[src/rtl/alu_arbiter_if.sv]
// Requester/consumer bundle for alu_arbiter; ovf exists only when ALU_ARBITER_OVF_EN is defined.
interface alu_arbiter_if #(
  parameter int unsigned WIDTH   = 8,
  parameter int unsigned NUM_REQ = 2,
  parameter int unsigned ID_W    = $clog2(NUM_REQ)
);
  logic [NUM_REQ-1:0]       req;
  logic [NUM_REQ-1:0]       ack;
  logic [NUM_REQ*WIDTH-1:0] in0;
  logic [NUM_REQ*WIDTH-1:0] in1;
  logic [NUM_REQ*2-1:0]     sel;
  logic [WIDTH-1:0]         out;
  logic                     neg;
  logic                     pos;
  logic                     zero;
  logic [ID_W-1:0]          out_id;
  logic                     out_valid;
  logic                     out_ready;
`ifdef ALU_ARBITER_OVF_EN
  logic                     ovf;
`endif

  modport master (
    output req, in0, in1, sel, out_ready,
    input  ack, out, neg, pos, zero, out_id, out_valid
`ifdef ALU_ARBITER_OVF_EN
    , input ovf
`endif
  );

  modport slave (
    input  req, in0, in1, sel, out_ready,
    output ack, out, neg, pos, zero, out_id, out_valid
`ifdef ALU_ARBITER_OVF_EN
    , output ovf
`endif
  );
endinterface

[src/rtl/alu_arbiter.sv]
// Round-robin arbiter sharing one registered add/sub/and/or ALU among NUM_REQ requesters.
// Define ALU_ARBITER_OVF_EN to add a registered signed-overflow flag (ovf).
module alu_arbiter #(
  parameter int unsigned WIDTH   = 8,
  parameter int unsigned NUM_REQ = 2,
  parameter int unsigned ID_W    = $clog2(NUM_REQ)
) (
  input  logic           clk,
  input  logic           rst,
  alu_arbiter_if.slave   io_bus
);

  typedef enum logic [1:0] {StIdle, StBusy, StDone} state_e;

  state_e               r_state, w_state_d;
  logic [NUM_REQ-1:0]   r_ack, w_ack_d;
  logic [WIDTH-1:0]     r_a, w_a_d;
  logic [WIDTH-1:0]     r_b, w_b_d;
  logic [1:0]           r_op, w_op_d;
  logic [ID_W-1:0]      r_last, w_last_d;
  logic [WIDTH-1:0]     r_out, w_out_d;
  logic [ID_W-1:0]      r_out_id, w_out_id_d;
  logic                 r_neg, w_neg_d;
  logic                 r_pos, w_pos_d;
  logic                 r_zero, w_zero_d;
  logic                 r_valid, w_valid_d;
  logic [WIDTH-1:0]     w_res;
  logic [ID_W-1:0]      w_winner;

  // First set request strictly above last, otherwise the lowest set request (wrap-around).
  function automatic logic [ID_W-1:0] rr_pick(input logic [NUM_REQ-1:0] req,
                                              input logic [ID_W-1:0]    last);
    logic [ID_W-1:0] pick;
    logic            found;
    pick  = '0;
    found = 1'b0;
    for (int i = 0; i < NUM_REQ; i++) begin
      if (!found && req[i] && (i > int'(last))) begin
        pick  = ID_W'(i);
        found = 1'b1;
      end
    end
    for (int i = 0; i < NUM_REQ; i++) begin
      if (!found && req[i]) begin
        pick  = ID_W'(i);
        found = 1'b1;
      end
    end
    return pick;
  endfunction

  assign w_winner = rr_pick(io_bus.req, r_last);

  always_comb begin
    w_res = '0;
    unique case (r_op)
      2'b00:   w_res = r_a + r_b;
      2'b01:   w_res = r_a - r_b;
      2'b10:   w_res = r_a & r_b;
      2'b11:   w_res = r_a | r_b;
      default: w_res = '0;
    endcase
  end

  always_ff @(posedge clk or posedge rst) begin
    if (rst) begin
      r_state  <= StIdle;
      r_ack    <= '0;
      r_a      <= '0;
      r_b      <= '0;
      r_op     <= '0;
      r_last   <= ID_W'(NUM_REQ - 1);
      r_out    <= '0;
      r_out_id <= '0;
      r_neg    <= 1'b0;
      r_pos    <= 1'b0;
      r_zero   <= 1'b0;
      r_valid  <= 1'b0;
    end else begin
      r_state  <= w_state_d;
      r_ack    <= w_ack_d;
      r_a      <= w_a_d;
      r_b      <= w_b_d;
      r_op     <= w_op_d;
      r_last   <= w_last_d;
      r_out    <= w_out_d;
      r_out_id <= w_out_id_d;
      r_neg    <= w_neg_d;
      r_pos    <= w_pos_d;
      r_zero   <= w_zero_d;
      r_valid  <= w_valid_d;
    end
  end

  always_comb begin
    w_state_d  = r_state;
    w_ack_d    = '0;
    w_a_d      = r_a;
    w_b_d      = r_b;
    w_op_d     = r_op;
    w_last_d   = r_last;
    w_out_d    = r_out;
    w_out_id_d = r_out_id;
    w_neg_d    = r_neg;
    w_pos_d    = r_pos;
    w_zero_d   = r_zero;
    w_valid_d  = r_valid;
    unique case (r_state)
      StIdle: begin
        if (|io_bus.req) begin
          w_a_d     = io_bus.in0[w_winner*WIDTH +: WIDTH];
          w_b_d     = io_bus.in1[w_winner*WIDTH +: WIDTH];
          w_op_d    = io_bus.sel[w_winner*2 +: 2];
          w_last_d  = w_winner;
          w_ack_d   = NUM_REQ'(1) << w_winner;
          w_state_d = StBusy;
        end
      end
      StBusy: begin
        w_out_d    = w_res;
        w_out_id_d = r_last;
        w_neg_d    = w_res[WIDTH-1];
        w_pos_d    = !w_res[WIDTH-1] && (|w_res);
        w_zero_d   = ~|w_res;
        w_valid_d  = 1'b1;
        w_state_d  = StDone;
      end
      StDone: begin
        if (io_bus.out_ready) begin
          w_valid_d = 1'b0;
          w_neg_d   = 1'b0;
          w_pos_d   = 1'b0;
          w_zero_d  = 1'b0;
          w_state_d = StIdle;
        end
      end
      default: w_state_d = StIdle;
    endcase
  end

`ifdef ALU_ARBITER_OVF_EN
  logic r_ovf;
  logic w_ovf;

  always_comb begin
    w_ovf = 1'b0;
    unique case (r_op)
      2'b00:   w_ovf = (r_a[WIDTH-1] == r_b[WIDTH-1]) && (w_res[WIDTH-1] != r_a[WIDTH-1]);
      2'b01:   w_ovf = (r_a[WIDTH-1] != r_b[WIDTH-1]) && (w_res[WIDTH-1] != r_a[WIDTH-1]);
      default: w_ovf = 1'b0;
    endcase
  end

  always_ff @(posedge clk or posedge rst) begin
    if (rst) begin
      r_ovf <= 1'b0;
    end else if (r_state == StBusy) begin
      r_ovf <= w_ovf;
    end else if (r_state == StDone && io_bus.out_ready) begin
      r_ovf <= 1'b0;
    end
  end

  assign io_bus.ovf = r_ovf;
`endif

  assign io_bus.ack       = r_ack;
  assign io_bus.out       = r_out;
  assign io_bus.neg       = r_neg;
  assign io_bus.pos       = r_pos;
  assign io_bus.zero      = r_zero;
  assign io_bus.out_id    = r_out_id;
  assign io_bus.out_valid = r_valid;

endmodule
[src/flat_wrapper.sv]
// flat-port wrapper written by rule: the top's interface ports become plain ports
module alu_arbiter_flat 
#(
  parameter int unsigned WIDTH   = 8,
  parameter int unsigned NUM_REQ = 2,
  parameter int unsigned ID_W    = $clog2(NUM_REQ)
)
  (clk, rst, io_bus_req, io_bus_in0, io_bus_in1, io_bus_sel, io_bus_out_ready, io_bus_ack, io_bus_out, io_bus_neg, io_bus_pos, io_bus_zero, io_bus_out_id, io_bus_out_valid);
  alu_arbiter_if #(.WIDTH(WIDTH), .NUM_REQ(NUM_REQ), .ID_W(ID_W)) io_bus_i ();
  input  logic clk;
  input  logic rst;
  input wire logic [$bits(io_bus_i.req)-1:0] io_bus_req;
  input wire logic [$bits(io_bus_i.in0)-1:0] io_bus_in0;
  input wire logic [$bits(io_bus_i.in1)-1:0] io_bus_in1;
  input wire logic [$bits(io_bus_i.sel)-1:0] io_bus_sel;
  input wire logic [$bits(io_bus_i.out_ready)-1:0] io_bus_out_ready;
  output wire logic [$bits(io_bus_i.ack)-1:0] io_bus_ack;
  output wire logic [$bits(io_bus_i.out)-1:0] io_bus_out;
  output wire logic [$bits(io_bus_i.neg)-1:0] io_bus_neg;
  output wire logic [$bits(io_bus_i.pos)-1:0] io_bus_pos;
  output wire logic [$bits(io_bus_i.zero)-1:0] io_bus_zero;
  output wire logic [$bits(io_bus_i.out_id)-1:0] io_bus_out_id;
  output wire logic [$bits(io_bus_i.out_valid)-1:0] io_bus_out_valid;
  assign io_bus_i.req = io_bus_req;
  assign io_bus_i.in0 = io_bus_in0;
  assign io_bus_i.in1 = io_bus_in1;
  assign io_bus_i.sel = io_bus_sel;
  assign io_bus_i.out_ready = io_bus_out_ready;
  assign io_bus_ack = io_bus_i.ack;
  assign io_bus_out = io_bus_i.out;
  assign io_bus_neg = io_bus_i.neg;
  assign io_bus_pos = io_bus_i.pos;
  assign io_bus_zero = io_bus_i.zero;
  assign io_bus_out_id = io_bus_i.out_id;
  assign io_bus_out_valid = io_bus_i.out_valid;
  alu_arbiter #(.WIDTH(WIDTH), .NUM_REQ(NUM_REQ), .ID_W(ID_W)) u_core (.clk(clk), .rst(rst), .io_bus(io_bus_i));
endmodule
[config.mk]
export PLATFORM = ihp-sg13g2
export DESIGN_NAME = alu_arbiter_flat
export DESIGN_NICKNAME = d
export VERILOG_FILES = /design/src/rtl/alu_arbiter_if.sv /design/src/rtl/alu_arbiter.sv /design/src/flat_wrapper.sv
export SDC_FILE = /design/constraint.sdc
export NUM_CORES = 1
export LEC_CHECK = 0
export ABC_AREA = 1
export BUFFER_PORTS_ARGS = -buffer_cell sg13g2_buf_2
export CAP_MARGIN = 10
export CORE_MARGIN = 22
export CORE_UTILIZATION = 58
export DETAILED_ROUTE_END_ITERATION = 10
export PLACE_DENSITY = 0.86
export SYNTH_ARGS = -nofsm -noshare
export SYNTH_HDL_FRONTEND = slang
export SYNTH_SLANG_ARGS = --single-unit
[constraint.sdc]
create_clock -name clk -period 4.5 [get_ports clk]
set_input_delay 0.45 -clock clk [delete_from_list [all_inputs] [get_ports clk]]
set_output_delay 0.45 -clock clk [all_outputs]
set_load 0.02 [all_outputs]
==> impl_metrics.py, run 1 <==
metrics = {
    "worst_setup_path": {
        "rrSetupSlack_ps": 2790,
        "worstPathArrival_ps": 1810,
        "crit_top_cell": "nand2_2",
        "crit_chain": "inv_8 > nand2_2 > nand3_1 > nand3_1 > a21oi_2 > o21ai_1 > nand2_2 > nand2_2 > nand2_2 > nand2_2 > nand2_2 > nand2_2 > nand2_2 > nand3_1 > nand3_1 > nand2_1 > nand3_1 > nand2_1",
        "crit_path_end": "u_core.io_bus.pos",
        "crit_required_ps": 4600,
        "worstReg2RegStart": "u_core.r_op[1]",
        "cp_max_fo": 8,
        "path_depth": 18,
        "reg2reg_to": "u_core.io_bus.pos",
        "worstPathBufferInverterCount": 1,
        "reg2reg_depth": 18,
        "slowest_stage": "dfrbpq_1",
        "worstSetupPathType": "reg -> reg",
        "startpoint_type": "flip-flop",
        "critPathCaptureType": "flip-flop",
        "crit_start": "u_core.r_op[1]",
        "cpPeakStageDelay_ps": 270,
        "path_delay_family": "simple AND/OR/NAND/NOR gates",
    },
    "route": {
        "dr.pass1.iters": 4,
        "wl_um": 7400,
        "drc": 0,
        "wl_metal4_um": 266,
        "wl_metal2_um": 3750,
        "wl_per_cell_um": 22.1,
        "wl_metal3_um": 3380,
        "num_vias": 2000,
        "vias_per_cell": 5.99,
        "final_antenna_net_count": 0,
        "drtIter0Drc": 87,
    },
    "sta": {
        "setup_violations": 0,
        "worst_pin_slew_ps": 324,
        "fanout_violations": 0,
        "hold_viol": 0,
        "fmaxAchievable_ghz": 0.586,
        "clock_skew_ps": 6.09,
        "period_needed_ps": 1710,
        "slew_headroom": 0.871,
        "finalMaxSlewViolations": 0,
        "totalNegativeSetupSlack_ps": 0,
        "rsz0062_at_grt": "false",
        "fin_crit_sh": 0.379,
    },
    "synthesis": {
        "yosysUniqueCellTypes": 24,
        "syn_nets": 299,
        "syn_inst": 258,
        "synth_top_cell_area_share": 0.467,
        "postSynthAreaPerCell_um2": 14.7,
        "yosysSeqAreaShare": 0.467,
        "synth_comb_area_leader": "simple AND/OR/NAND/NOR gates",
        "muxShareOfSynthArea": 0.0240,
        "synth_area_um2": 3780,
        "yosys.area.top_type": "dfrbpq_1",
        "synthTopCellsByArea": "dfrbpq_1 47%, nand2_1 8.6%, a21oi_1 7.2%",
        "synth_compound_area_frac": 0.179,
        "synth_seq_cells": 36,
        "synthXorXnorAreaFrac": 0.0461,
        "ys.warnings.count": 1,
        "synthSimpleGateAreaFrac": 0.217,
    },
    "cts": {
        "cts_sinks": 36,
        "holdBufCountCts": 0,
        "cts_resized": 0,
        "cts.clk_slew.worst_paths_ps": 40,
        "clk_path_buf_depth": 2,
        "clock_latency_ps": 220,
        "cts-root-buf": "buf_4",
        "cts_tree": "built",
        "htree_num_levels": 3,
        "cts_setup_buffers": 0,
        "cts_made_buffers": 9,
    },
    "outcome": {
        "status": "completed",
    },
    "place": {
        "place_congestion": 0.547,
        "hpwl_um": 6000,
        "io_buffers": 55,
    },
    "floorplan": {
        "num_tap_cells": 0,
        "fp.dieH_um": 125,
        "io_pins": 56,
        "design.core.area_um2": 6400,
        "rows": 21,
        "die_area_um2": 15600,
        "start_util": 0.591,
        "die_width_um": 125,
    },
    "cells_and_area": {
        "multi_input_area_um2": 1760,
        "seq_area_um2": 1760,
        "nNetsFinal": 373,
        "antenna_cells": 0,
        "syn2layout_area_growth_pct": 18.6,
        "fillCellCount": 310,
        "drive_gt1_frac": 0.249,
    },
    "grt": {
        "grt_pass1_vias": 1973,
        "track_usage": 0.0674,
        "grt_overflow": 0,
        "grt_max_degree": 9,
        "antenna_found_initial": 0,
        "grt_first_pass_wirelength_um": 11800,
    },
    "hold_path": {
        "worstHoldPathType": "reg -> reg",
    },
    "flow_run": {
        "drv_cap": 0,
    },
}
how the worst min path moves through the flow:
stage | depth (start not counted) | from | endpoint | slack (ps)
2_1_floorplan | 1 | u_core.r_last | u_core.io_bus.out_id | 260
5_1_grt | 2 | u_core.io_bus.pos | u_core.io_bus.pos | 320
3_5_place_dp | 2 | u_core.io_bus.pos | u_core.io_bus.pos | 280
4_1_cts | 2 | u_core.io_bus.pos | u_core.io_bus.pos | 300
3_3_place_gp | 2 | u_core.io_bus.zero | u_core.io_bus.zero | 280
6_report | 1 | u_core.r_last | u_core.io_bus.out_id | 300
per-layer routing:
| layer | track usage | share of wire |
|---|---|---|
| Metal2 | 0.172 | 0.51 |
| Metal3 | 0.105 | 0.46 |
| Metal4 | 0 | 0.036 |
| Metal5 | 0 | 0 |
cell usage in the layout (no fill, tap or decap), drive strengths merged:
cell type  Yosys  layout
a21o           2       2
a21oi         32      32
a22oi         24      24
buf            9      81
dfrbpq        36      36
inv           30      34
mux2           5       5
nand2         56      56
nand2b        11      11
nand3         15      15
nor2          11      11
nor2b          2       2
nor3           2       2
o21ai         10      10
or2            1       1
xnor2         10      10
xor2           2       2
flip-flops by register name, indices dropped and copies added (netlist names):
name	cells
u_core.r_last	1
u_core.io_bus.neg	1
u_core.r_b	8
u_core.r_a	8
u_core.io_bus.out_valid	1
u_core.r_op	2
u_core.io_bus.zero	1
u_core.io_bus.out_id	1
u_core.io_bus.out	8
u_core.io_bus.ack	2
u_core.io_bus.pos	1
u_core.r_state	2
layout make-up:
type	instances	share of cell area
flip-flops and latches	36	0.393
inverters	30	0.0405
repair buffers	72	0.139
clock buffers	9	0.0291
clock inverters	4	0.00486
multi-input cells	183	0.393
through the flow:
step           area, µm²  setup slack [ps]   util  hold WS, ps  cells
2_1_floorplan       3780              2980      -          257    258
3_3_place_gp        4330              2920  0.677          284    321
3_5_place_dp        4330              2820  0.677          285    321
4_1_cts             4480              2810  0.700          297    334
5_1_grt             4480              2610  0.700          316    334
6_report            4480              2790  0.700          297    334
synthesized netlist by cell type:
library cell,n
xnor2_1,10
a21oi_2,2
nand2b_2,1
nor3_1,1
nor3_2,1
nand2b_1,10
nand2_1,45
buf_1,8
mux2_1,5
nor2b_1,2
nand2_2,11
dfrbpq_1,36
inv_2,3
nor2_1,11
nand3_1,15
o21ai_1,10
a22oi_1,24
buf_4,1
or2_1,1
a21oi_1,30
a21o_1,2
inv_8,1
inv_1,26
xor2_1,2
cells by family (layout without fill, tap and decap cells):
logic type	Yosys count	after routing
muxes	5	5
AOI/OAI and AO/OA	68	68
xor gates and xnor gates	12	12
buffers and inverters	39	115
and+or+nand+nor	98	98
DFF	36	36
Power of run 1 is left out: the tool's default activity adds up to more than one toggle a clock period on the data nets, which glitch-free logic cannot reach.
==> run 2: changes to the inputs <==
--- a/config.mk
+++ b/config.mk
@@ -5,13 +5,13 @@
 export SDC_FILE = /design/constraint.sdc
 export NUM_CORES = 1
 export LEC_CHECK = 0
-export ABC_AREA = 1
+export ABC_AREA = 0
 export BUFFER_PORTS_ARGS = -buffer_cell sg13g2_buf_2
 export CAP_MARGIN = 10
 export CORE_MARGIN = 22
 export CORE_UTILIZATION = 58
 export DETAILED_ROUTE_END_ITERATION = 10
-export PLACE_DENSITY = 0.86
+export PLACE_DENSITY = 0.83
 export SYNTH_ARGS = -nofsm -noshare
 export SYNTH_HDL_FRONTEND = slang
 export SYNTH_SLANG_ARGS = --single-unit
==> constraint.sdc (replaced) <==
create_clock -name clk -period 1.6 [get_ports clk]
set_input_delay 0.16 -clock clk [delete_from_list [all_inputs] [get_ports clk]]
set_output_delay 0.16 -clock clk [all_outputs]
set_load 0.02 [all_outputs]
==> impl_metrics.py, run 2 <==
metrics = {
    "synthesis": {
        "syn_nets": 413,
        "synth_top_flop_cell": "dfrbpq_1",
        "syn_inst": 372,
        "yosys.area.top_type": "dfrbpq_1",
        "postSynthAreaPerCell_um2": 13.8,
        "synth_top_cell_area_share": 0.343,
        "synth_area_um2": 5150,
        "yosysUniqueCellTypes": 36,
        "yosysSeqAreaShare": 0.343,
        "synth_seq_cells": 36,
        "netlist_top_cells_count": "47 x o21ai_1, 36 x dfrbpq_1, 35 x nand2_1",
        "ys.warnings.count": 1,
        "synthTopCellsByArea": "dfrbpq_1 34%, o21ai_1 8.3%, mux2_1 7.0%",
        "synth_most_common_cell": "o21ai_1",
    },
    "place": {
        "place_congestion": 0.517,
        "io_buffers": 55,
        "placed_area_um2": 6230,
        "hpwl_um": 9980,
    },
    "worst_setup_path": {
        "critPathCaptureType": "flip-flop",
        "crit_required_ps": 1680,
        "rrSetupSlack_ps": -580,
        "worstSetupPathType": "reg -> reg",
        "reg2reg_to": "u_core.io_bus.zero",
        "cp_max_fo": 8,
        "reg2reg_depth": 15,
        "startpoint_type": "flip-flop",
        "worstReg2RegStart": "u_core.r_op[0]",
        "worstPathArrival_ps": 2260,
    },
    "route": {
        "final_antenna_net_count": 0,
        "drtIter0Drc": 340,
        "vias_per_cell": 6.26,
        "wl_um": 13300,
        "num_vias": 3456,
        "wl_per_cell_um": 24.0,
        "drc": 0,
        "dr.pass1.iters": 5,
    },
    "cells_and_area": {
        "fillCellCount": 377,
        "final_cell_mix": "114 x buf_1, 77 x buf_2, 47 x o21ai_1",
        "final_common_cell": "buf_1",
        "stdcell_area_um2": 6680,
        "nNetsFinal": 588,
        "antenna_cells": 0,
        "drive_gt1_frac": 0.208,
        "syn2layout_area_growth_pct": 29.8,
        "multi_input_area_um2": 3070,
        "seq_area_um2": 1770,
    },
    "cts": {
        "cts-root-buf": "buf_4",
        "cts_made_buffers": 9,
        "cts.clk_slew.worst_paths_ps": 40,
        "cts_tree": "built",
        "clk_path_buf_depth": 2,
        "clock_latency_ps": 230,
        "htree_num_levels": 3,
        "cts_sinks": 36,
    },
    "grt": {
        "grt_overflow": 0,
        "antenna_found_initial": 0,
        "grt_first_pass_wirelength_um": 20200,
        "track_usage": 0.0918,
        "grt_max_degree": 9,
        "grt_pass1_vias": 3171,
    },
    "sta": {
        "slew_headroom": 0.861,
        "rsz0062_at_grt": "true",
        "finalMaxSlewViolations": 0,
        "clock_skew_ps": 12.8,
        "fin_crit_sh": 1.36,
        "setup_violations": 8,
        "hold_viol": 0,
        "period_needed_ps": 2180,
        "postLayoutSetupSlackWorst_ps": -578,
        "worst_pin_slew_ps": 349,
        "fmaxAchievable_ghz": 0.459,
        "fanout_violations": 0,
        "totalNegativeSetupSlack_ps": -3880,
    },
    "hold_path": {
        "worstHoldEndpoint": "u_core.r_state[1]",
        "min_path_cells": 2,
        "worstHoldPathType": "in -> reg",
        "hold_start": "io_bus_out_ready",
    },
    "floorplan": {
        "die_area_um2": 19100,
        "rows": 24,
        "design.core.area_um2": 8530,
        "num_tap_cells": 0,
        "start_util": 0.603,
        "fp.dieH_um": 138,
        "die_width_um": 138,
        "io_pins": 56,
    },
    "outcome": {
        "status": "complete, but fails checks",
        "violations": "negative setup slack",
    },
    "flow_run": {
        "drv_cap": 0,
    },
}
[run 2: cell types whose count changed after synthesis, moves of 8 or more]
| cell | before | now |
|---|---|---|
| and2_1 | 0 | 15 |
| a21o_1 | 2 | 13 |
| nand2_1 | 45 | 35 |
| a221oi_1 | 0 | 8 |
| nor3_1 | 1 | 9 |
| nand2_2 | 11 | 0 |
| o21ai_1 | 10 | 47 |
| buf_1 | 8 | 17 |
| nor2_1 | 11 | 26 |
| a22oi_1 | 24 | 8 |
| mux2_1 | 5 | 20 |
[run 2: worst max-delay path by stage]
stage,start,end,slack (ps),depth (start not counted)
floorplan,u_core.r_op[1],u_core.io_bus.pos,-420,15
global placement,u_core.r_op[1],u_core.io_bus.zero,-520,14
detailed placement,u_core.r_b[2],u_core.io_bus.zero,-620,13
CTS,u_core.r_b[1],u_core.io_bus.zero,-460,14
global route,u_core.r_op[1],u_core.io_bus.out[7],-730,14
finish,u_core.r_op[0],u_core.io_bus.zero,-580,15
[run 2: per-layer routing]
| layer | vias up | GRT usage | wire (µm) |
|---|---|---|---|
| Metal5 | - | 0 | 64 |
| Metal4 | 9 | 0.00438 | 1350 |
| Metal3 | 198 | 0.120 | 4790 |
| Metal2 | 1548 | 0.262 | 7060 |
| Metal1 | 1701 | - | - |
[run 2: logic make-up (layout without fill, tap and decap cells)]
family / after synthesis / count (layout) / share of synthesized area
flip-flops: 36 / 36 / 0.343
XOR/XNOR: 9 / 9 / 0.0254
multiplexers: 20 / 20 / 0.0705
buffers and inverters: 47 / 227 / 0.0751
AND/OR/NAND/NOR: 151 / 151 / 0.273
AO/OA/AOI/OAI: 109 / 109 / 0.213
[run 2: layout make-up]
class	instances	share of cell area
multi-input cells	289	0.460
clock inverters	4	0.00326
inverters	21	0.0171
clock buffers	12	0.0228
repair buffers	190	0.232
flip-flops and latches	36	0.265
[run 2: repair_timing]
action	in CTS	in global routing
cloned	0	0
endpoints found under the hold margin	0	0
setup endpoints to repair	8	9
gates resized for setup	13	15
setup buffers	13	9
hold buffers	0	0
pin swaps	12	15
[run 2: stage by stage]
step / worst slack, ps / utilization / hold slack (ps) / instances
2_1_floorplan: -422 / - / 241 / 372
3_3_place_gp: -522 / 0.730 / 275 / 515
3_5_place_dp: -622 / 0.730 / 281 / 515
4_1_cts: -455 / 0.767 / 75.6 / 544
5_1_grt: -727 / 0.783 / 70.7 / 552
6_report: -578 / 0.783 / 91.1 / 552
[run 2: worst max-delay path, cell delays in order (launching register included)]
cell and delay [ps]:
dfrbpq_2 210, nor2b_2 160, buf_8 110, nor3_1 40, o21ai_1 100, buf_2 120
and2_1 120, buf_2 110, nand3_1 180, and4_1 140, nor4_2 110, a21o_1 120
and2_1 90, and4_1 170, nand3_1 100, a221oi_1 140
Power of run 2 is left out for the same reason.
==> run 3: changes to the inputs <==
--- a/config.mk
+++ b/config.mk
@@ -9,9 +9,10 @@
 export BUFFER_PORTS_ARGS = -buffer_cell sg13g2_buf_2
 export CAP_MARGIN = 10
 export CORE_MARGIN = 22
-export CORE_UTILIZATION = 58
+export CORE_UTILIZATION = 59
+export CTS_BUF_LIST = sg13g2_buf_2
 export DETAILED_ROUTE_END_ITERATION = 10
-export PLACE_DENSITY = 0.83
+export PLACE_DENSITY = 0.84
 export SYNTH_ARGS = -nofsm -noshare
 export SYNTH_HDL_FRONTEND = slang
 export SYNTH_SLANG_ARGS = --single-unit
==> constraint.sdc (replaced) <==
create_clock -name clk -period 2.4 [get_ports clk]
set_input_delay 0.24 -clock clk [delete_from_list [all_inputs] [get_ports clk]]
set_output_delay 0.24 -clock clk [all_outputs]
set_load 0.02 [all_outputs]
==> impl_metrics.py, run 3 (same netlist as run 2, synthesis figures left out) <==
metrics = {
    "floorplan": {
        "num_tap_cells": 0,
        "rows": 24,
        "design.core.area_um2": 8450,
        "die_area_um2": 18900,
        "start_util": 0.610,
        "fp.dieH_um": 137,
        "io_pins": 56,
        "die_width_um": 137,
    },
    "place": {
        "hpwl_um": 8860,
        "placed_area_um2": 5610,
        "io_buffers": 55,
        "place_congestion": 0.530,
    },
    "cts": {
        "cts_sinks": 36,
        "cts_tree": "built",
        "cts.clk_slew.worst_paths_ps": 60,
        "holdBufCountCts": 0,
        "clock_latency_ps": 250,
        "cts_made_buffers": 9,
        "clk_path_buf_depth": 2,
        "htree_num_levels": 3,
        "cts-root-buf": "buf_2",
    },
    "hold_path": {
        "worstHoldPathType": "in -> reg",
    },
    "sta": {
        "worst_pin_slew_ps": 407,
        "fin_crit_sh": 0.950,
        "hold_viol": 0,
        "fmaxAchievable_ghz": 0.439,
        "clock_skew_ps": 10.1,
        "totalNegativeSetupSlack_ps": 0,
        "slew_headroom": 0.838,
        "setup_violations": 0,
        "fanout_violations": 0,
        "period_needed_ps": 2280,
        "finalMaxSlewViolations": 0,
    },
    "cells_and_area": {
        "drive_gt1_frac": 0.179,
        "syn2layout_area_growth_pct": 12.8,
        "nNetsFinal": 496,
        "stdcell_area_um2": 5810,
        "final_cell_mix": "67 x buf_2, 47 x o21ai_1, 40 x buf_1",
        "final_common_cell": "buf_2",
        "antenna_cells": 0,
    },
    "grt": {
        "antenna_found_initial": 0,
        "grt_pass1_vias": 2806,
        "track_usage": 0.0795,
        "grt_overflow": 0,
        "grt_first_pass_wirelength_um": 17400,
        "grt_max_degree": 9,
    },
    "route": {
        "num_vias": 2998,
        "drtIter0Drc": 322,
        "drc": 0,
        "dr.pass1.iters": 4,
        "wl_per_cell_um": 24.4,
        "vias_per_cell": 6.56,
        "wl_um": 11200,
        "final_antenna_net_count": 0,
    },
    "worst_setup_path": {
        "startpoint_type": "flip-flop",
        "worstPathArrival_ps": 2410,
        "worstSetupPathType": "reg -> reg",
        "crit_required_ps": 2530,
        "critPathCaptureType": "flip-flop",
        "cp_max_fo": 6,
    },
    "outcome": {
        "status": "completed",
    },
    "flow_run": {
        "drv_cap": 0,
    },
}
[run 3: worst max-delay path, cell delays in order (launching register included)]
cell	delay, ps
dfrbpq_2	230
nor2b_2	180
mux2_1	130
a221oi_1	100
or4_1	300
a221oi_1	270
nor3_2	120
or2_1	150
xnor2_1	110
a221oi_1	160
nand4_1	210
and3_1	140
nor3_2	60
[run 3: final timing paths]
kind                             startpoint              endpoint  slack (ps)  cells past startpoint
max                          u_core.r_op[0]     u_core.io_bus.pos         120                     12
max reg2reg                  u_core.r_op[0]     u_core.io_bus.pos         120                     12
min reg2reg                   u_core.r_last  u_core.io_bus.out_id         300                      1
min                        io_bus_out_ready     u_core.r_state[1]         160                      2
max in group asynchronous               rst         u_core.r_b[2]        1580                      4
min in group asynchronous               rst    u_core.io_bus.zero         320                      2
[run 3: layer usage]
metal | up-vias | global-route usage | routed length (µm)
Metal3 | 121 | 0.116 | 4740
Metal5 | - | 0 | 0
Metal1 | 1504 | - | -
Metal4 | 0 | 0.00220 | 510
Metal2 | 1373 | 0.212 | 5910
[run 3: layout make-up]
cell class / instances / area, µm²
multi-input cells: 289 / 3010
clock inverters: 4 / 21.8
repair buffers: 98 / 816
clock buffers: 9 / 81.6
flip-flops and latches: 36 / 1770
fillers: 414 / 2640
inverters: 21 / 116
[run 3: repair_timing]
item / 4_1_cts / 5_1_grt
setup endpoints to repair: 0 / 5
gates resized for setup: 0 / 7
setup buffers: 0 / 11
[run 3: stage by stage]
| stage | worst slack (ps) | utilization | hold slack, ps | cells |
|---|---|---|---|---|
| 3_5_place_dp | 93.6 | 0.664 | 287 | 433 |
| 5_1_grt | -36.8 | 0.688 | 118 | 457 |
| 4_1_cts | 77.7 | 0.676 | 135 | 446 |
| 6_report | 121 | 0.688 | 157 | 457 |
| 2_1_floorplan | 324 | - | 271 | 372 |
| 3_3_place_gp | 168 | 0.664 | 273 | 433 |
Power of run 3 is left out for the same reason.
